--- src/rtl/lzs_defs_pkg.sv ---
// Shared LZS definitions: token types, code constants, FSM states and the
// bit-packer append payload. Used by both encode_ctl and decode_ctl.
package lzs_defs_pkg;

  localparam int unsigned ACC_W  = 20;
  localparam int unsigned CNT_W  = 5;
  localparam int unsigned CODE_W = 13;
  localparam int unsigned WID_W  = 4;
  localparam int unsigned BYTE_W = 8;
  localparam int unsigned OFF_W  = 11;

  localparam logic [1:0] TOK_LIT   = 2'd0;
  localparam logic [1:0] TOK_MATCH = 2'd1;
  localparam logic [1:0] TOK_END   = 2'd2;
  localparam logic [1:0] TOK_RSVD  = 2'd3;

  localparam logic [8:0] END_CODE      = 9'b110000000;
  localparam int unsigned OFF_SHORT_LIM = 128;
  localparam logic [1:0] PFX_OFF_SHORT = 2'b11;
  localparam logic [1:0] PFX_OFF_LONG  = 2'b10;
  localparam logic [3:0] LEN_EXT_NIB   = 4'b1111;
  localparam int unsigned LEN_EXT_BASE  = 8;
  localparam int unsigned LEN_EXT_STEP  = 15;

  typedef enum logic [2:0] {
    S_IDLE = 3'd0,
    S_TOK  = 3'd1,
    S_LEN  = 3'd2,
    S_EXT  = 3'd3,
    S_PAD  = 3'd4,
    S_END  = 3'd5
  } state_e;

  // Right-aligned code and its bit width, appended MSB-first.
  typedef struct packed {
    logic [CODE_W-1:0] code;
    logic [WID_W-1:0]  width;
  } code_t;

  // Length prefix for a length already capped to 2..8 (8 means ">= 8").
  function automatic code_t len_prefix(input logic [3:0] len_cap);
    code_t c;
    c.code  = '0;
    c.width = 4'd4;
    case (len_cap)
      4'd2:    begin c.code = CODE_W'(2'b00); c.width = 4'd2; end
      4'd3:    begin c.code = CODE_W'(2'b01); c.width = 4'd2; end
      4'd4:    begin c.code = CODE_W'(2'b10); c.width = 4'd2; end
      4'd5:    c.code = CODE_W'(4'b1100);
      4'd6:    c.code = CODE_W'(4'b1101);
      4'd7:    c.code = CODE_W'(4'b1110);
      default: c.code = CODE_W'(LEN_EXT_NIB);
    endcase
    return c;
  endfunction

endpackage

--- src/rtl/lzs_bitpack.sv ---
// MSB-first bit accumulator: appends variable-width codes below the pending
// bits and drains the top byte whenever at least 8 bits are held.
module lzs_bitpack
  import lzs_defs_pkg::*;
(
  input  logic              clk,
  input  logic              rst,
  input  logic              push_i,
  input  code_t             code_i,
  input  logic              out_ready_i,
  output logic [BYTE_W-1:0] out_data_o,
  output logic              out_valid_o,
  output logic [CNT_W-1:0]  bitcnt_o
);

  logic [ACC_W-1:0]  acc_q, acc_d;
  logic [CNT_W-1:0]  cnt_q, cnt_d;
  logic [CODE_W-1:0] mask;
  logic [CNT_W-1:0]  sh;
  logic              drain;

  assign out_valid_o = (cnt_q >= CNT_W'(BYTE_W));
  assign out_data_o  = acc_q[ACC_W-1 -: BYTE_W];
  assign bitcnt_o    = cnt_q;
  assign drain       = out_valid_o && out_ready_i;

  // Callers only push while fewer than 8 bits are held, so push and drain
  // are mutually exclusive and the shift amount never goes negative.
  always_comb begin
    acc_d = acc_q;
    cnt_d = cnt_q;
    mask  = CODE_W'((14'd1 << code_i.width) - 14'd1);
    sh    = CNT_W'(ACC_W) - cnt_q - CNT_W'(code_i.width);
    if (drain) begin
      acc_d = acc_q << BYTE_W;
      cnt_d = cnt_q - CNT_W'(BYTE_W);
    end else if (push_i) begin
      acc_d = acc_q | (ACC_W'(code_i.code & mask) << sh);
      cnt_d = cnt_q + CNT_W'(code_i.width);
    end
  end

  always_ff @(posedge clk or posedge rst) begin
    if (rst) begin
      acc_q <= '0;
      cnt_q <= '0;
    end else begin
      acc_q <= acc_d;
      cnt_q <= cnt_d;
    end
  end

endmodule

--- src/rtl/encode_ctl.sv ---
// LZS encoder back end: turns literal/match/end tokens into the LZS bit
// stream and hands it to lzs_bitpack for byte packing.
module encode_ctl
  import lzs_defs_pkg::*;
#(
  parameter int unsigned LEN_W = 12
) (
  input  logic              clk,
  input  logic              rst,
  input  logic              ce_encode,
  input  logic              tok_valid,
  output logic              tok_ready,
  input  logic [1:0]        tok_type,
  input  logic [7:0]        tok_lit,
  input  logic [OFF_W-1:0]  tok_off,
  input  logic [LEN_W-1:0]  tok_len,
  output logic [BYTE_W-1:0] out_data,
  output logic              out_valid,
  input  logic              out_ready,
  output logic              all_end
);

  state_e           state_q, state_d;
  logic [LEN_W-1:0] len_q, len_d;
  logic [LEN_W-1:0] rem_q, rem_d;
  logic [CNT_W-1:0] bitcnt;
  logic             room;
  logic             tok_take;
  logic             rem_ge_step;
  logic [3:0]       len_cap;
  logic             push;
  code_t            code;

  assign room        = (bitcnt < CNT_W'(BYTE_W));
  assign tok_take    = (state_q == S_TOK) && tok_valid && room && (tok_type != TOK_RSVD);
  assign rem_ge_step = (rem_q >= LEN_W'(LEN_EXT_STEP));
  assign len_cap     = (len_q >= LEN_W'(LEN_EXT_BASE)) ? 4'd8 : {1'b0, len_q[2:0]};

  always_ff @(posedge clk or posedge rst) begin
    if (rst) state_q <= S_IDLE;
    else     state_q <= state_d;
  end

  always_comb begin
    state_d = state_q;
    case (state_q)
      S_IDLE: if (ce_encode) state_d = S_TOK;
      S_TOK: begin
        if (tok_take && tok_type == TOK_MATCH) state_d = S_LEN;
        if (tok_take && tok_type == TOK_END)   state_d = S_PAD;
      end
      S_LEN:  if (room) state_d = (len_cap == 4'd8) ? S_EXT : S_TOK;
      S_EXT:  if (room && !rem_ge_step) state_d = S_TOK;
      S_PAD:  if (bitcnt == '0) state_d = S_END;
      S_END:  state_d = S_END;
      default: state_d = S_IDLE;
    endcase
  end

  always_comb begin
    tok_ready  = 1'b0;
    all_end    = 1'b0;
    push       = 1'b0;
    code.code  = '0;
    code.width = '0;
    case (state_q)
      S_TOK: begin
        tok_ready = tok_take;
        push      = tok_take;
        case (tok_type)
          TOK_LIT: begin
            code.code  = CODE_W'({1'b0, tok_lit});
            code.width = 4'd9;
          end
          TOK_MATCH: begin
            if (tok_off < OFF_W'(OFF_SHORT_LIM)) begin
              code.code  = CODE_W'({PFX_OFF_SHORT, tok_off[6:0]});
              code.width = 4'd9;
            end else begin
              code.code  = CODE_W'({PFX_OFF_LONG, tok_off});
              code.width = 4'd13;
            end
          end
          default: begin
            code.code  = CODE_W'(END_CODE);
            code.width = 4'd9;
          end
        endcase
      end
      S_LEN: begin
        push = room;
        code = len_prefix(len_cap);
      end
      S_EXT: begin
        push       = room;
        code.code  = CODE_W'(rem_ge_step ? LEN_EXT_NIB : rem_q[3:0]);
        code.width = 4'd4;
      end
      S_PAD: begin
        // Zero-fill up to the next byte boundary.
        push       = room && (bitcnt != '0);
        code.width = 4'(CNT_W'(BYTE_W) - bitcnt);
      end
      S_END: all_end = 1'b1;
      default: ;
    endcase
  end

  always_comb begin
    len_d = len_q;
    rem_d = rem_q;
    if (tok_take && tok_type == TOK_MATCH) len_d = tok_len;
    if (state_q == S_LEN && room)          rem_d = len_q - LEN_W'(LEN_EXT_BASE);
    if (state_q == S_EXT && room && rem_ge_step) rem_d = rem_q - LEN_W'(LEN_EXT_STEP);
  end

  always_ff @(posedge clk or posedge rst) begin
    if (rst) begin
      len_q <= '0;
      rem_q <= '0;
    end else begin
      len_q <= len_d;
      rem_q <= rem_d;
    end
  end

  lzs_bitpack u_bitpack (
    .clk         (clk),
    .rst         (rst),
    .push_i      (push),
    .code_i      (code),
    .out_ready_i (out_ready),
    .out_data_o  (out_data),
    .out_valid_o (out_valid),
    .bitcnt_o    (bitcnt)
  );

endmodule

--- config.mk ---
export PLATFORM = ihp-sg13g2
export DESIGN_NAME = encode_ctl
export DESIGN_NICKNAME = d
export VERILOG_FILES = /design/src/rtl/lzs_defs_pkg.sv /design/src/rtl/lzs_bitpack.sv /design/src/rtl/encode_ctl.sv
export SDC_FILE = /design/constraint.sdc
export NUM_CORES = 1
export LEC_CHECK = 0
export ABC_CLOCK_PERIOD_IN_PS = 2150
export BUFFER_PORTS_ARGS = -buffer_cell sg13g2_buf_4
export CAP_MARGIN = 20
export CORE_UTILIZATION = 50
export DETAILED_ROUTE_END_ITERATION = 6
export GPL_TIMING_DRIVEN = 0
export PLACE_DENSITY_LB_ADDON = 0.12
export SYNTH_ARGS = -nofsm -noshare
export SYNTH_HDL_FRONTEND = slang
export SYNTH_SLANG_ARGS = --single-unit
--- constraint.sdc ---
create_clock -name clk -period 2.15 [get_ports clk]
set_clock_uncertainty 0.2 [all_clocks]
set_input_delay 0.215 -clock clk [delete_from_list [all_inputs] [get_ports clk]]
set_output_delay 0.215 -clock clk [all_outputs]
set_load 0.01 [all_outputs]
--- ihp-sg13g2_excerpts/config.mk ---
# From ihp-sg13g2/config.mk (excerpt)
# A value set with ?= is a default, which the design's own settings replace.
export DONT_USE_CELLS += \
sg13g2_lgcp_1 \
sg13g2_sighold \
sg13g2_slgcp_1 \
sg13g2_dfrbp_2
export IO_PLACER_V ?= Metal2
export IO_PLACER_H ?= Metal3
export MIN_ROUTING_LAYER    ?= Metal2
export MAX_ROUTING_LAYER    ?= Metal5
--- ihp-sg13g2_excerpts/tech.lef ---
# From ihp-sg13g2/lef/sg13g2_tech.lef (excerpt)
LAYER Metal2
  TYPE ROUTING ;
  DIRECTION VERTICAL ;
  PITCH 0.48 ;
  WIDTH 0.20 ;
END Metal2
LAYER Metal3
  TYPE ROUTING ;
  DIRECTION HORIZONTAL ;
  PITCH 0.42 ;
  WIDTH 0.20 ;
END Metal3
LAYER Metal4
  TYPE ROUTING ;
  DIRECTION VERTICAL ;
  PITCH 0.48 ;
  WIDTH 0.20 ;
END Metal4
LAYER Metal5
  TYPE ROUTING ;
  DIRECTION HORIZONTAL ;
  PITCH 0.42 ;
  WIDTH 0.20 ;
END Metal5
# From ihp-sg13g2/lef/sg13g2_stdcell.lef (excerpt)
SITE CoreSite
  CLASS CORE ;
  SIZE 0.48 BY 3.78 ;
END CoreSite
--- ihp-sg13g2_excerpts/setRC.tcl ---
# From ihp-sg13g2/setRC.tcl (excerpt)
# kohm/um and pF/um, for estimates until the routed wires are extracted.
set_layer_rc -layer Metal2 -resistance 2.53519E-03 -capacitance 1.69121E-04
set_layer_rc -layer Metal3 -resistance 1.54329E-03 -capacitance 1.82832E-04
set_layer_rc -layer Metal4 -resistance 6.31424E-04 -capacitance 1.66454E-04
set_layer_rc -layer Metal5 -resistance 6.84051E-04 -capacitance 8.57431E-05
set_wire_rc -signal -resistance 2.07259E-03 -capacitance 1.73072E-04
set_wire_rc -clock -resistance 2.48603E-03 -capacitance 1.44812E-04
--- ihp-sg13g2_excerpts/cells.lib ---
/* Parts of the Liberty data used for synthesis and timing (excerpt, values as in the source). It
   holds, for a selection of cell families, the type with the most total area after synthesis of run
   1. It also covers part of the worst setup path after synthesis of run 1. Delay tables are given
   for some arcs of that path, cut to the rows and columns near its slews and loads. Of an arc's
   conditions, only those that set its delay on the path are kept. The other tables are samples, cut
   to their first index points. Everything else is left out. */
/* ihp-sg13g2/lib/sg13g2_stdcell_typ_1p20V_25C.lib */
library (sg13g2_stdcell_typ_1p20V_25C) {
  delay_model : table_lookup;
  capacitive_load_unit (1,pf);
  leakage_power_unit : "1pW";
  time_unit : "1ns";
  voltage_unit : "1V";
  nom_temperature : 25;
  nom_voltage : 1.2;
  operating_conditions (sg13g2_stdcell_typ_1p20V_25C) {
    process : 1;
    temperature : 25;
    voltage : 1.2;
  }
  lu_table_template (TIMING_DELAY_7x7ds1) {
    variable_1 : input_net_transition;
    variable_2 : total_output_net_capacitance;
  }
  power_lut_template (passive_POWER_7x1ds1) {
    variable_1 : input_transition_time;
  }
  cell (sg13g2_a21oi_1) {
    area : 9.072;
    pin (Y) {
      direction : "output";
      function : "!((A1*A2)+B1)";
      timing () {
        related_pin : "B1";
        timing_sense : negative_unate;
        timing_type : combinational;
        when : "(A1 * !A2)";
        cell_rise (TIMING_DELAY_7x7ds1) {
          index_1 ("0.0186, 0.0966");
          index_2 ("0.001, 0.0234, 0.039");
          values ( \
            "0.0442518, 0.177882, 0.26846", \
            "0.0714742, 0.213119, 0.303945" \
          );
        }
      }
    }
    pin (A1) {
      direction : "input";
      capacitance : 0.00301392;
    }
    pin (A2) {
      direction : "input";
      capacitance : 0.00304949;
    }
    pin (B1) {
      direction : "input";
      capacitance : 0.00287829;
    }
  }
  cell (sg13g2_buf_8) {
    area : 23.5872;
    pin (X) {
      direction : "output";
      function : "A";
      timing () {
        related_pin : "A";
        timing_sense : positive_unate;
        timing_type : combinational;
        cell_rise (TIMING_DELAY_7x7ds1) {
          index_1 ("0.174, 0.3294, 0.6408");
          index_2 ("0.001, 0.1872");
          values ( \
            "0.118276, 0.194256", \
            "0.153844, 0.234287", \
            "0.202884, 0.292883" \
          );
        }
      }
    }
    pin (A) {
      direction : "input";
      capacitance : 0.00856578;
    }
  }
  cell (sg13g2_dfrbpq_1) {
    area : 48.9888;
    cell_leakage_power : 510.516;
    pin (Q) {
      direction : "output";
      function : "IQ";
      timing () {
        related_pin : "CLK";
        timing_sense : non_unate;
        timing_type : rising_edge;
        cell_fall (TIMING_DELAY_7x7ds1) {
          index_1 ("0.0186, 0.0966");
          index_2 ("0.001, 0.0234");
          values ( \
            "0.154285, 0.209118", \
            "0.191894, 0.246853" \
          );
        }
      }
    }
    pin (CLK) {
      direction : "input";
      capacitance : 0.00276968;
      internal_power () {
        rise_power (passive_POWER_7x1ds1) {
          index_1 ("0.0186, 0.0966, 0.174");
          values ( \
            "0.0110468, 0.0106605, 0.0106869" \
          );
        }
      }
    }
    pin (D) {
      direction : "input";
      capacitance : 0.00141962;
    }
    pin (RESET_B) {
      direction : "input";
      capacitance : 0.00508666;
    }
    ff (IQ,IQN) {
      clear : "RESET_B'";
      clocked_on : "CLK";
      next_state : "D";
    }
  }
  cell (sg13g2_mux2_1) {
    area : 18.144;
    cell_leakage_power : 246.339;
    pin (X) {
      direction : "output";
      function : "(!S*A0)+(S*A1)";
      timing () {
        related_pin : "S";
        timing_sense : negative_unate;
        timing_type : combinational;
        when : "(A0 * !A1)";
        cell_fall (TIMING_DELAY_7x7ds1) {
          index_1 ("0.0186, 0.0966");
          index_2 ("0.001, 0.0234");
          values ( \
            "0.138607, 0.204684", \
            "0.171992, 0.237997" \
          );
        }
      }
    }
    pin (A0) {
      direction : "input";
      capacitance : 0.00278055;
    }
    pin (A1) {
      direction : "input";
      capacitance : 0.00288461;
    }
    pin (S) {
      direction : "input";
      capacitance : 0.00505031;
    }
  }
  cell (sg13g2_nand2_1) {
    area : 7.2576;
    cell_leakage_power : 81.2456;
    pin (Y) {
      direction : "output";
      function : "!(A*B)";
    }
    pin (A) {
      direction : "input";
      capacitance : 0.00288593;
    }
    pin (B) {
      direction : "input";
      capacitance : 0.00297812;
    }
  }
  cell (sg13g2_nor4_2) {
    area : 21.7728;
    pin (Y) {
      direction : "output";
      function : "!(A+B+C+D)";
      timing () {
        related_pin : "A";
        timing_sense : negative_unate;
        timing_type : combinational;
        cell_rise (TIMING_DELAY_7x7ds1) {
          index_1 ("0.0186, 0.0966");
          index_2 ("0.001, 0.0468, 0.078");
          values ( \
            "0.111204, 0.386114, 0.570494", \
            "0.13666, 0.41212, 0.597162" \
          );
        }
      }
    }
    pin (A) {
      direction : "input";
      capacitance : 0.00575888;
    }
    pin (B) {
      direction : "input";
      capacitance : 0.00571716;
    }
    pin (C) {
      direction : "input";
      capacitance : 0.00567206;
    }
    pin (D) {
      direction : "input";
      capacitance : 0.00553397;
    }
  }
  cell (sg13g2_o21ai_1) {
    area : 9.072;
    cell_leakage_power : 126.64;
    pin (Y) {
      direction : "output";
      function : "!((A1+A2)*B1)";
      timing () {
        related_pin : "A1";
        timing_sense : negative_unate;
        timing_type : combinational;
        cell_rise (TIMING_DELAY_7x7ds1) {
          index_1 ("0.0186, 0.0966, 0.174");
          index_2 ("0.001, 0.0234");
          values ( \
            "0.0668415, 0.223627", \
            "0.0953483, 0.256032", \
            "0.113884, 0.283765" \
          );
        }
      }
    }
    pin (A1) {
      direction : "input";
      capacitance : 0.00337155;
    }
    pin (A2) {
      direction : "input";
      capacitance : 0.0033406;
    }
    pin (B1) {
      direction : "input";
      capacitance : 0.00320963;
    }
  }
}
======== Word-level counts from Yosys, hierarchy flattened ========
Index checks and enable logic that the tools add are counted.
word-level totals
  flip-flop bits (word level) ............. 52
  bits of input ports ..................... 38
  output and inout bits ................... 11
  word-level logic and storage cells ...... 88
cells by class
  bitwise operators ....................... 2
  magnitude comparators ................... 5
  eq/ne operators ......................... 20
  add/sub/neg operators ................... 8
  shift-type cells ........................ 2
  reduce and logical (&&, ||, !) cells .... 21
  multiplexer cells ....................... 25
operators by type and width
  operator                 number
  $mux W20                 2
  $pmux W13 S3             1
  $pmux W17 S2             1
  $ge A12 B4 Y1 const B    2
  $mux W12                 2
  $pmux W4 S6              1
  $sub A12 B4 Y12 const B  2
  $mux W3                  7
  $or A20 B20 Y20          1
  $shl A20 B5 Y20          1
  $pmux W3 S6              1
  $mux W17                 1
  $eq A4 B3 Y1 const B     4
  $pmux W4 S4              1
  $and A13 B13 Y13         1
  $shl A1 B4 Y13 const A   1
  $sub A13 B1 Y13 const B  1
  $logic_and A1 B1 Y1      11
  $lt A11 B8 Y1 const B    1
  $mux W5                  2
  $ne A2 B2 Y1 const B     5
  $eq A4 B2 Y1 const B     2
  $mux W4                  2
  $eq A3 B2 Y1 const B     2
  25 further kinds         28

======== Depth between registers and ports, before layout ========
Gate-level depths: netlist of run 1.
  depth after elaboration ................. 13
  mapped depth ............................ 15
  gate-level depth less buffers ........... 10

======== By module ========
Synthesis of run 1 repeated with hierarchy kept, for this count alone.
second synthesis, totals
  cell total of the unflattened synthesis .. 570
  area, all modules ....................... 8,078.9 sq um
modules (own cells, without submodules)
  module       instances  cells an instance  area an instance (sq um)
  lzs_bitpack  1          335                4,590.1
  encode_ctl   1          235                3,488.9

======== Least setup slack after synthesis of run 1 ========
OpenSTA, ideal clock, no wires.
  path kind ............................... reg-to-reg
  start ................................... reg len_q[4]
  end ..................................... reg u_bitpack.acc_q[15]
  cell stages (with the launch flop) ...... 14
  arrival time ............................ 1.854 ns
  required time ........................... 1.827 ns
  path slack .............................. -0.027 ns
  path buffers ............................ 3
  path through ............................ dfrbpq_1 > nor4_2 > nand3_1 > buf_4 > o21ai_1 > nand4_1 > buf_4 > xor2_1 > xor2_1 > buf_8 > mux2_1 > nor2b_1 > a21oi_1 > o21ai_1
between the ends
  word-level cells in the longest chain between the ends .. 13
  elaborated cells on any way between the ends .. 21
  those cells by class .................... 2 x add/sub; 1 x order compare; 6 x eq/ne; 2 x shift; 7 x mux; 2 x bitwise; 1 x reduce/logical
ends and longest elaborated chain
  element                                       line                text
  start: declaration                            encode_ctl.sv:24    logic [LEN_W-1:0] len_q, len_d;
  start signal: assignment                      encode_ctl.sv:122   len_q <= len_d;
  $ge A12 B4 Y1 *                               encode_ctl.sv:37    assign len_cap = (len_q >= LEN_W'(LEN_EXT_BASE)) ? 4'd8 : {1'b0, len_q[2:0]};
  $mux W4 *                                     encode_ctl.sv:37
  $eq A4 B3 Y1 or $eq A4 B2 Y1 (tied branches)  lzs_defs_pkg.sv:45  case (len_cap)
  $reduce_or A3 Y1 (no source line)             -
  $mux W3                                       lzs_defs_pkg.sv:45
  $pmux W4 S4                                   encode_ctl.sv:66    case (state_q)
  $shl A1 B4 Y13                                lzs_bitpack.sv:32   mask = CODE_W'((14'd1 << code_i.width) - 14'd1);
  $sub A13 B1 Y13                               lzs_bitpack.sv:32
  $and A13 B13 Y13                              lzs_bitpack.sv:38   acc_d = acc_q | (ACC_W'(code_i.code & mask) << sh);
  $shl A20 B5 Y20 *                             lzs_bitpack.sv:38
  $or A20 B20 Y20 *                             lzs_bitpack.sv:38
  $mux W20 *                                    lzs_bitpack.sv:37   end else if (push_i) begin
  $mux W20 *                                    lzs_bitpack.sv:34   if (drain) begin
  end signal: assignment                        lzs_bitpack.sv:45   acc_q <= '0;
  end signal: assignment                        lzs_bitpack.sv:48   acc_q <= acc_d;
  end: declaration                              lzs_bitpack.sv:16   logic [ACC_W-1:0] acc_q, acc_d;
Mark *: on every way between the ends. The rest lies on a longest branch, timed or not. The select of a mux whose other input is x is not followed.
A chain may end at the register's enable or synchronous reset.

======== Worst setup path after layout of run 1 ========
  start ................................... reg len_q[5]
  end ..................................... reg u_bitpack.acc_q[12]
Same word-level chain as after synthesis.

======== Cells and area after synthesis of run 1, for the excerpt's cell types ========
instances and area
  library cell                   number  total area (sq um)
  dfrbpq_1                       52      2,547.4
  mux2_1                         45      816.5
  o21ai_1                        68      616.9
  nand2_1                        49      355.6
  a21oi_1                        33      299.4
  nor4_2                         2       43.5
  buf_8                          1       23.6
  types not in the excerpt (27)  291     2,806.4
  all cells                      541     7,509.3

======== Slew, load and delay along the worst setup path after synthesis of run 1 ========
OpenSTA, ideal clock, no wires.
start of the path
  path kind ............................... reg-to-reg
  clock arrival at the launching flip-flop .. 0.0000 ns
arcs
  library cell  arc       edges         input transition (ns)  output load (pF)  arc delay (ns)
  dfrbpq_1      CLK to Q  rise to fall  0.0000                 0.0205            0.1930
  nor4_2        A to Y    fall to rise  0.0703                 0.0165            0.2210
  nand3_1       B to Y    rise to fall  0.1993                 0.0036            0.1188
  buf_4         A to X    fall to fall  0.0765                 0.0158            0.1006
  o21ai_1       A1 to Y   fall to rise  0.0290                 0.0115            0.1442
  nand4_1       B to Y    rise to fall  0.1504                 0.0036            0.1318
  buf_4         A to X    fall to fall  0.0920                 0.0296            0.1177
  xor2_1        A to X    fall to rise  0.0392                 0.0089            0.1132
  xor2_1        A to X    rise to rise  0.1024                 0.0201            0.2241
  buf_8         A to X    rise to rise  0.1939                 0.0441            0.1406
  mux2_1        S to X    rise to fall  0.0426                 0.0052            0.1614
  nor2b_1       B_N to Y  fall to fall  0.0422                 0.0028            0.0734
  a21oi_1       B1 to Y   fall to rise  0.0242                 0.0035            0.0613
  o21ai_1       A2 to Y   rise to fall  0.0576                 0.0014            0.0529
at the end point
  arrival time ............................ 1.8540 ns
  required time ........................... 1.8266 ns
  path slack .............................. -0.0274 ns

==> run metrics, run 1 <==
DR DRC count 0; distinct cell type count after synthesis 34; DPL Wire Length 13.35 mm; Slew headroom 88.27%; type of origin of the critical path flip-flop; die area 0.02482 mm^2; GRT Total Usage 9.991%; Synth area leader dfrbpq_1; largest net degree at the start of global routing 9; crit path cell chain nor4_2 > buf_2 > nand3_1 > buf_4 > o21ai_1 > nand4_1 > buf_4 > xor2_1 > xor2_1 > buf_2 > buf_8 > buf_16 > mux2_1 > nor2_2 > a21oi_2 > o21ai_1; Worst Reg2Reg Path Length in Cells 16; RSZ-0062 raised after global routing true; final setup margin -0.2162 ns; initial drt markers 343; site row count 32; Syn Area/Cell 13.88 um^2; Tightest Hold Check Type in -> reg; placed cell count 619; Post-synth top cells o21ai_1, dfrbpq_1, nand2_1, mux2_1, nor2_1; number of global-route vias before repair 4,413; Initial DRT Pass Iterations 5; Area after DPL 0.008417 mm^2; flop2flop setup slack -0.22 ns; TritonCTS clock tree done; Tmin final 2.366 ns; total of warnings raised by yosys 1; Fin. Hold Viols 0; Worst EP arrival 2.27 ns; first-pass GRT wire length 28.56 mm; Critical Path Fanout Max 8; DR vias 4,566; Seq/Total Area, Yosys 33.92%; count leader, synth o21ai_1; worst skew pair latency 0.24 ns; CP max stage cell dfrbpq_2; reg2reg end u_bitpack.acc_q[12]; I/O pins 49; fraction of final layout cells with drive strength greater than 1 19.41%; Avg WL per Cell 25.85 um; gr ovfl total 0; clk sinks 52; I/O Buffers 47; Worst Hold End u_bitpack.bitcnt_o[4]; starting density of the core 50.92%; Layout fillers 734; CTS root buffer buf_4; WP data required 2.05 ns; CTS Buf Count 9; Cell Area, Synth 0.007510 mm^2; final setup fails 20; Yosys top cell area share 33.92%; MaxCap Viol Count 0; max-fanout violation count 0; r2r startpoint len_q[5]; Area growth, synth to finish 29.67%; Clock Path Buffers 2; Crit Path Class reg -> reg; Via-to-Cell Ratio 6.377; WL Metal3 7.510 mm; syn nets 579; H-tree levels 3; Yosys reg bits 52; tap cell count 0; Hold Path Cell Cnt 4; final hold slack 0.03455 ns; initial antenna violation count 0; Final ANT Viol Nets 0; Metal4 WL 1.533 mm; Crit. End Element flip-flop; Final period util 110.1%; drt total wl 18.51 mm; ys flop type dfrbpq_1; slowest cell delay on critical path 0.20 ns; Metal2 WL 9.418 mm; Finished Cell Area 0.009738 mm^2; routability-driven placement congestion ratio 0.5345; Core ar. 0.01475 mm^2; Hold Path Origin out_ready; Post-Layout Cell Count 716; die width 157.6 um; status finished with violations; Synth Instances 541; Reg clk slew, reported paths 0.06 ns; violations in the final reports setup timing; ANT cells 0; Place WS -0.6170 ns; ranking of synthesized cells by area dfrbpq_1, mux2_1, o21ai_1; Total Nets Final 752; Worst-Margin Slew 0.2942 ns; Fmax 422.6 MHz; Chip Height 157.6 um; Slew Limit Fails 0
[per-layer routing]
| metal | global-route usage [%] | vias to the layer above | part of all wire [%] |
|---|---|---|---|
| Metal2 | 26.12 | 2050 | 51 |
| Metal5 | 0 | - | 0.26 |
| Metal3 | 14.46 | 251 | 41 |
| Metal4 | 0.7725 | 9 | 8.3 |
| Metal1 | - | 2256 | - |
[logic make-up after synthesis]
group           Yosys count  synth area share, %
compound gates          132                17.39
xor+xnor                 18                3.479
buf+inv                  83                8.360
flops                    52                33.92
mux                      49                12.66
simple gates            207                24.19
[cell type report]
| type | count | area [um^2] | share of cell area (%) |
|---|---|---|---|
| plain buffers | 47 | 453.6 | 4.658 |
| clock buffers | 9 | 130.6 | 1.342 |
| clock inverters | 4 | 21.77 | 0.2236 |
| inverters | 31 | 174.2 | 1.789 |
| multi-input cells | 406 | 4458 | 45.78 |
| flip-flops and latches | 52 | 2558 | 26.27 |
| repair buffers | 167 | 1941 | 19.94 |
[critical path, delay by kind of cell, from the launching register on]
| family | cells | cell delay (ns) |
|---|---|---|
| xor+xnor | 2 | 0.30 |
| buf+inv | 6 | 0.63 |
| flops | 1 | 0.20 |
| mux | 1 | 0.19 |
| compound gates | 3 | 0.30 |
| simple gates | 4 | 0.44 |
[registers in the layout, indices dropped and copies added (netlist names)]
signal	count
u_bitpack.acc_q	20
len_q	12
rem_q	12
u_bitpack.bitcnt_o	5
state_q	3
[per-stage QoR]
stage	util, %	setup TNS (ns)
final	66.03	-3.044
after floorplan	-	0
after CTS	64.26	-1.202
after detailed placement	57.07	-11.31
after global routing	66.03	-6.283
after global placement	55.55	-6.556
[how the worst max path moves through the flow]
stage / slack [ns] / cells after the start / to / from
2_1_floorplan: 0.005 / 13 / u_bitpack.acc_q[15] / len_q[3]
3_3_place_gp: -0.39 / 13 / u_bitpack.acc_q[15] / len_q[3]
3_5_place_dp: -0.62 / 14 / u_bitpack.acc_q[12] / len_q[3]
4_1_cts: -0.14 / 15 / u_bitpack.acc_q[18] / len_q[6]
5_1_grt: -0.38 / 15 / u_bitpack.acc_q[19] / len_q[3]
6_report: -0.22 / 16 / u_bitpack.acc_q[12] / len_q[5]
[cell usage in the layout (no fill, tap or decap), types with 7 or more instances in the layout]
| cell type | instances |
|---|---|
| buf_4 | 62 |
| nor2_1 | 36 |
| nor2b_1 | 8 |
| nand2_1 | 45 |
| buf_1 | 113 |
| xnor2_1 | 12 |
| a22oi_1 | 13 |
| inv_1 | 32 |
| a221oi_1 | 10 |
| a21o_1 | 7 |
| nand2b_1 | 22 |
| mux2_1 | 45 |
| a21oi_1 | 27 |
| a21oi_2 | 7 |
| dfrbpq_1 | 46 |
| buf_2 | 21 |
| nor3_1 | 13 |
| o21ai_1 | 68 |
| nand4_1 | 12 |
| dlygate4sd3_1 | 12 |
| and2_1 | 14 |
| nand3_1 | 17 |
| buf_8 | 12 |
[timing repair]
item                                    CTS  global route
pin swaps                                20            20
resized for setup                        59            23
setup buffers                            66            15
gates cloned                              0             0
hold buffers                             12             0
hold endpoints to repair                 12             0
endpoints found under the setup margin   38            38
Power of run 1 is left out: the tool's default activity adds up to more than one toggle a clock period on the data nets, which glitch-free logic cannot reach.
==> inputs of run 2 (changes only) <==
--- a/config.mk
+++ b/config.mk
@@ -11,7 +11,9 @@
 export CORE_UTILIZATION = 50
 export DETAILED_ROUTE_END_ITERATION = 6
 export GPL_TIMING_DRIVEN = 0
+export HOLD_SLACK_MARGIN = 0.03
 export PLACE_DENSITY_LB_ADDON = 0.12
+export SETUP_SLACK_MARGIN = 0.15
 export SYNTH_ARGS = -nofsm -noshare
 export SYNTH_HDL_FRONTEND = slang
 export SYNTH_SLANG_ARGS = --single-unit
==> run 2 against run 1 <==
  * The flow still finishes with violations (setup timing)
  * Count of clock-buffer cells in the layout unchanged
  * Global-route usage rose by 0.073 points
  * Maximum frequency is 1.1% lower
  * Critical path type unchanged
  * Worst setup slack worse by 0.027 ns
  * Design area decreased by 1.1%
  * Critical endpoint is now u_bitpack.acc_q[19]
  * Via count decreased by 0.94%
  * Wire length down 2.5%
  * Final cell count fell by 2.1%
  * Die area unchanged
  * Register-to-register slack got worse by 0.03 ns
  * Non-clock buffer count fell by 15
==> run metrics, run 2 (same netlist as run 1, synthesis figures left out) <==
status finished with violations; violations in the final reports setup timing; CP max stage cell nor4_1; WL Metal3 7.563 mm (+0.71%); reg2reg end u_bitpack.acc_q[19]; GRT Max-Usage Layer Metal2; Fin. Hold Viols 0 (unchanged); slowest cell delay on critical path 0.21 ns (about the same); commonest non-fill, non-tap cells in the layout buf_1, buf_4, o21ai_1; Crit. End Element flip-flop; Chip Height 157.6 um (unchanged); max-fanout violation count 0 (unchanged); Fmax 417.9 MHz (-1.1%); Crit Path Class reg -> reg; Avg WL per Cell 25.74 um (-0.44%); Metal4 WL 1.202 mm (-22%); Biggest register u_bitpack.acc_q; I/O pins 49 (unchanged); final hold slack 0.08547 ns (+0.05092 ns); register area 0.002555 mm^2 (-0.14%); H-tree levels 3 (unchanged); Final ANT Viol Nets 0 (unchanged); DR DRC count 0 (unchanged); Slew Limit Fails 0 (unchanged); Total Nets Final 737 (-2.0%); ANT cells 0 (unchanged); Layout fillers 764 (+4.1%); largest registers u_bitpack.acc_q x20, len_q x12, rem_q x12; Metal4 usage 0.5150% (-0.26 points); type of origin of the critical path flip-flop; CP startpoint state_q[1]; Slew headroom 87.54% (-0.73 points); r2r startpoint state_q[1]; Via-to-Cell Ratio 6.452 (+1.2%); Clock Path Buffers 2 (unchanged); Area growth, synth to finish 28.27%; GR Util Metal3 15.16% (+0.70 points); DPL Wire Length 13.52 mm (+1.2%); Reg clk slew, reported paths 0.06 ns (about the same); Worst EP arrival 2.30 ns (+0.03 ns); final setup fails 20 (unchanged); crit path capture u_bitpack.acc_q[19]; TritonCTS clock tree done; Critical Path Fanout Max 6 (-2); utilization after layout 65.32% (-0.71 points); Initial DRT Pass Iterations 5 (unchanged); number of global-route vias before repair 4,506 (+2.1%); largest net degree at the start of global routing 9 (unchanged); GRT Total Usage 10.06% (+0.073 points); routability-driven placement congestion ratio 0.5429 (+1.6%); gr ovfl total 0 (unchanged); Largest register FFs 20 (unchanged); clk sinks 52 (unchanged); RSZ-0062 raised after global routing true; tap cell count 0 (unchanged); flop2flop setup slack -0.24 ns (-0.03 ns); starting density of the core 50.92% (unchanged); initial antenna violation count 0 (unchanged); CTS root buffer buf_4; I/O Buffers 47 (unchanged); site row count 32 (unchanged); first-pass GRT wire length 28.76 mm (+0.68%); WP data required 2.05 ns (about the same); Worst Reg2Reg Path Length in Cells 14 (-2); drt total wl 18.04 mm (-2.5%); Hold Path Origin u_bitpack.acc_q[7]; most common cell after layout, fill and taps aside buf_1; Metal2 usage 25.80% (-0.31 points); MaxCap Viol Count 0 (unchanged); Core ar. 0.01475 mm^2 (unchanged); CTS Buf Count 9 (unchanged); die area 0.02482 mm^2 (unchanged); area of the multi-input gates 0.004465 mm^2 (+0.16%); crit path cell chain buf_2 > nor2b_2 > nand2_1 > nor4_1 > or4_1 > buf_4 > a21oi_1 > nor3_2 > xnor2_1 > buf_4 > buf_2 > mux2_1 > mux2_1 > a221oi_1; Worst-Margin Slew 0.3124 ns (+0.01820 ns); fraction of final layout cells with drive strength greater than 1 21.68% (+2.3 points); Tightest Hold Check Type reg -> reg; worst skew pair latency 0.24 ns (about the same); initial drt markers 366 (+6.7%); DR vias 4,523 (-0.94%); final setup margin -0.2428 ns (-0.02664 ns); Metal2 WL 9.274 mm (-1.5%); die width 157.6 um (unchanged); Final period util 111.3% (+1.2 points); Tmin final 2.393 ns (+0.02664 ns)
-- run 2: changes by cell type in the layout (fill, tap and decap cells not counted), moves of 5 or more --
cell	change
buf_1	-30
buf_2	+12
buf_4	+7
buf_8	-5
-- run 2: cell type report --
| cell class | count | area share, % |
|---|---|---|
| repair buffers | 147 | 18.53 |
| flip-flops and latches | 52 | 26.52 |
| inverters | 31 | 1.808 |
| clock buffers | 9 | 1.356 |
| multi-input cells | 406 | 46.36 |
| clock inverters | 4 | 0.2260 |
| plain buffers | 52 | 5.199 |
-- run 2: metrics by stage --
stage                     std cells  TNS, ns  worst slack, ns  area, um^2
final                           701   -3.163          -0.2428        9633
after global routing            701   -6.359          -0.4012        9633
after CTS                       684   -2.186          -0.2008        9371
after detailed placement        619   -10.81          -0.5930        8439
after global placement          588   -5.726          -0.3596        8214
after floorplan                 541        0          0.03390        7532
-- run 2: critical path, delay by kind of cell, from the launching register on --
family,cells,cell delay (ns)
compound gates,2,0.21
xor+xnor,1,0.15
buf+inv,4,0.47
flops,1,0.19
mux,2,0.28
simple gates,5,0.78
-- run 2: how the worst min path moves through the flow --
| stage | slack (ns) | cells past startpoint | endpoint |
|---|---|---|---|
| 2_1_floorplan | 0.06 | 2 | u_bitpack.acc_q[7] |
| 3_3_place_gp | 0.07 | 2 | u_bitpack.acc_q[7] |
| 3_5_place_dp | 0.07 | 2 | u_bitpack.acc_q[7] |
| 4_1_cts | 0.08 | 4 | state_q[0] |
| 5_1_grt | 0.08 | 4 | state_q[0] |
| 6_report | 0.09 | 2 | u_bitpack.acc_q[7] |
-- run 2: timing repair --
item | CTS | global route
endpoints found under the hold margin | 13 | 0
gates resized for setup | 53 | 32
hold buffers | 13 | 0
pin swaps | 23 | 18
setup endpoints to repair | 43 | 35
setup buffers | 39 | 17
-- run 2: metal layers --
layer,up-vias,part of all wire (%)
Metal1,2227,-
Metal2,2071,51
Metal3,223,42
Metal4,2,6.7
Metal5,-,0.011
Power of run 2 is left out for the same reason.
==> inputs of run 3 (changes only) <==
--- a/config.mk
+++ b/config.mk
@@ -5,7 +5,7 @@
 export SDC_FILE = /design/constraint.sdc
 export NUM_CORES = 1
 export LEC_CHECK = 0
-export ABC_CLOCK_PERIOD_IN_PS = 2150
+export ABC_CLOCK_PERIOD_IN_PS = 2100
 export BUFFER_PORTS_ARGS = -buffer_cell sg13g2_buf_4
 export CAP_MARGIN = 20
 export CORE_UTILIZATION = 50
==> constraint.sdc (replaced) <==
create_clock -name clk -period 2.1 [get_ports clk]
set_clock_uncertainty 0.2 [all_clocks]
set_input_delay 0.21 -clock clk [delete_from_list [all_inputs] [get_ports clk]]
set_output_delay 0.21 -clock clk [all_outputs]
set_load 0.01 [all_outputs]
==> run 3 against run 2 <==
  * Register-to-register slack lost 0.15 ns
  * Critical endpoint is now u_bitpack.acc_q[18]
  * Design area shrank 0.17%
  * Largest cell class unchanged
  * Via count is essentially flat
  * The run still ends with setup timing unresolved
  * Hold slack gained 0.0042 ns
  * Highest routed layer is now Metal4
  * Count of clock-buffer cells in the layout grew 3
  * First-iteration DRC count shrank 20%
  * Critical path type unchanged
==> run metrics, run 3 (same netlist as run 1, synthesis figures left out) <==
Sum Neg Setup Slack -5.793 ns (-2.630 ns); Crit Path Class reg -> reg; I/O pins 49 (unchanged); Worst Hold End u_bitpack.acc_q[0]; Worst Reg2Reg Path Length in Cells 15 (+1); Crit. End Element flip-flop; drt total wl 18.14 mm (+0.55%); GRT Total Usage 9.963% (-0.10 points); Slew Limit Fails 0 (unchanged); Chip Height 157.6 um (unchanged); initial antenna violation count 0 (unchanged); final setup margin -0.3894 ns (-0.1465 ns); gr ovfl total 0 (unchanged); Avg WL per Cell 25.62 um (-0.44%); final setup fails 20 (unchanged); DR DRC count 0 (unchanged); tap cell count 0 (unchanged); Fmax 401.7 MHz (-3.9%); Via-to-Cell Ratio 6.390 (-0.97%); Worst EP arrival 2.41 ns (+0.11 ns); CP max stage cell nor4_2; type of origin of the critical path flip-flop; Slew headroom 87.87% (+0.33 points); Final period util 118.5% (+7.2 points); Bufs and invs on worst path 5 (+1); Hold Path Origin u_bitpack.acc_q[0]; TritonCTS clock tree done; r2r startpoint len_q[6]; CTS Buf Count 9 (unchanged); utilization after layout 65.21% (-0.11 points); die area 0.02482 mm^2 (unchanged); first-pass GRT wire length 28.36 mm (-1.4%); starting density of the core 50.92% (unchanged); DPL Wire Length 13.32 mm (-1.4%); number of global-route vias before repair 4,339 (-3.7%); worst skew pair latency 0.24 ns (about the same); initial drt markers 294 (-20%); Critical Path Fanout Max 5 (-1); Area growth, synth to finish 28.05%; Metal4 WL 1.212 mm (+0.83%); Critical Path Most Common Cell buf_1; Tmin final 2.489 ns (+0.09654 ns); Hold Path Cell Cnt 2 (unchanged); Worst path top cell family by delay simple AND/OR/NAND/NOR gates; Reg clk slew, reported paths 0.06 ns (about the same); Total Nets Final 741 (+0.54%); MaxCap Viol Count 0 (unchanged); Metal2 WL 9.374 mm (+1.1%); Clock Path Buffers 2 (unchanged); Worst-Margin Slew 0.3042 ns (-0.008164 ns); Fin. Hold Viols 0 (unchanged); clk sinks 52 (unchanged); slowest cell delay on critical path 0.23 ns (+0.02 ns); commonest non-fill, non-tap cells in the layout buf_1, buf_4, o21ai_1; Final ANT Viol Nets 0 (unchanged); Tightest Hold Check Type reg -> reg; H-tree levels 3 (unchanged); Largest register FFs 20 (unchanged); most common cell after layout, fill and taps aside buf_1; largest net degree at the start of global routing 9 (unchanged); largest registers u_bitpack.acc_q x20, len_q x12, rem_q x12; WL Metal3 7.555 mm (-0.11%); reg2reg end u_bitpack.acc_q[18]; RSZ-0062 raised after global routing true; crit path cell chain nor4_2 > and3_2 > nand3_1 > a221oi_1 > buf_2 > buf_1 > buf_1 > buf_1 > and2_1 > buf_1 > nand4_1 > or2_1 > mux2_1 > mux2_1 > a21oi_2; Biggest register u_bitpack.acc_q; CTS root buffer buf_4; Initial DRT Pass Iterations 5 (unchanged); WP data required 2.03 ns (-0.02 ns); DR vias 4,524 (+0.022%); die width 157.6 um (unchanged); max-fanout violation count 0 (unchanged); flop2flop setup slack -0.39 ns (-0.15 ns); violations in the final reports setup timing; Core ar. 0.01475 mm^2 (unchanged); status finished with violations; routability-driven placement congestion ratio 0.5388 (-0.76%); fraction of final layout cells with drive strength greater than 1 20.48% (-1.2 points); site row count 32 (unchanged); ANT cells 0 (unchanged); I/O Buffers 47 (unchanged)
## run 3: changes by cell type in the layout (fill, tap and decap cells not counted), sizes merged
cell  previous run  this run
buf            195       202
## run 3: area by class of cell
cell class / count / area, um^2
fillers: 772 / 5131
repair buffers: 151 / 1736
inverters: 31 / 174.2
plain buffers: 52 / 518.9
flip-flops and latches: 52 / 2555
clock inverters: 4 / 21.77
clock buffers: 12 / 152.4
multi-input cells: 406 / 4458
## run 3: per-layer routing
layer / up-vias / track usage, % / share of wire [%]
Metal3: 216 / 14.73 / 42
Metal4: 0 / 0.5334 / 6.7
Metal1: 2233 / - / -
Metal5: - / 0 / 0
Metal2: 2075 / 25.88 / 52
## run 3: what timing repair did
| item | in CTS | in global routing |
|---|---|---|
| resized for setup | 43 | 29 |
| hold endpoints to repair | 14 | 0 |
| hold buffers | 13 | 0 |
| setup buffers | 46 | 14 |
| endpoints found under the setup margin | 48 | 44 |
| pin swaps | 25 | 26 |
## run 3: worst max path at each step
stage	cells after the start	endpoint	slack, ns	from
floorplan	13	u_bitpack.acc_q[15]	-0.02	len_q[3]
global placement	13	u_bitpack.acc_q[15]	-0.41	len_q[3]
detailed placement	14	u_bitpack.acc_q[15]	-0.64	len_q[3]
CTS	17	u_bitpack.acc_q[19]	-0.27	len_q[3]
global route	15	u_bitpack.acc_q[18]	-0.51	len_q[6]
finish	15	u_bitpack.acc_q[18]	-0.39	len_q[6]
## run 3: worst reg2reg max path: cells and delay by family (launching register included)
family,cells,stage delay [ns]
buffers and inverters,5,0.48
AND/OR/NAND/NOR,6,1.00
AO/OA/AOI/OAI,2,0.26
flip-flops,1,0.19
multiplexers,2,0.25
## run 3: stage by stage
stage | instances | hold slack [ns] | cell area, um^2 | worst slack, ns
3_5_place_dp | 619 | 0.07413 | 8444 | -0.6408
4_1_cts | 694 | 0.08444 | 9386 | -0.2710
6_report | 708 | 0.08971 | 9616 | -0.3894
5_1_grt | 708 | 0.08903 | 9616 | -0.5110
3_3_place_gp | 588 | 0.07354 | 8219 | -0.4081
2_1_floorplan | 541 | 0.05947 | 7537 | -0.01531
Power of run 3 is left out for the same reason.
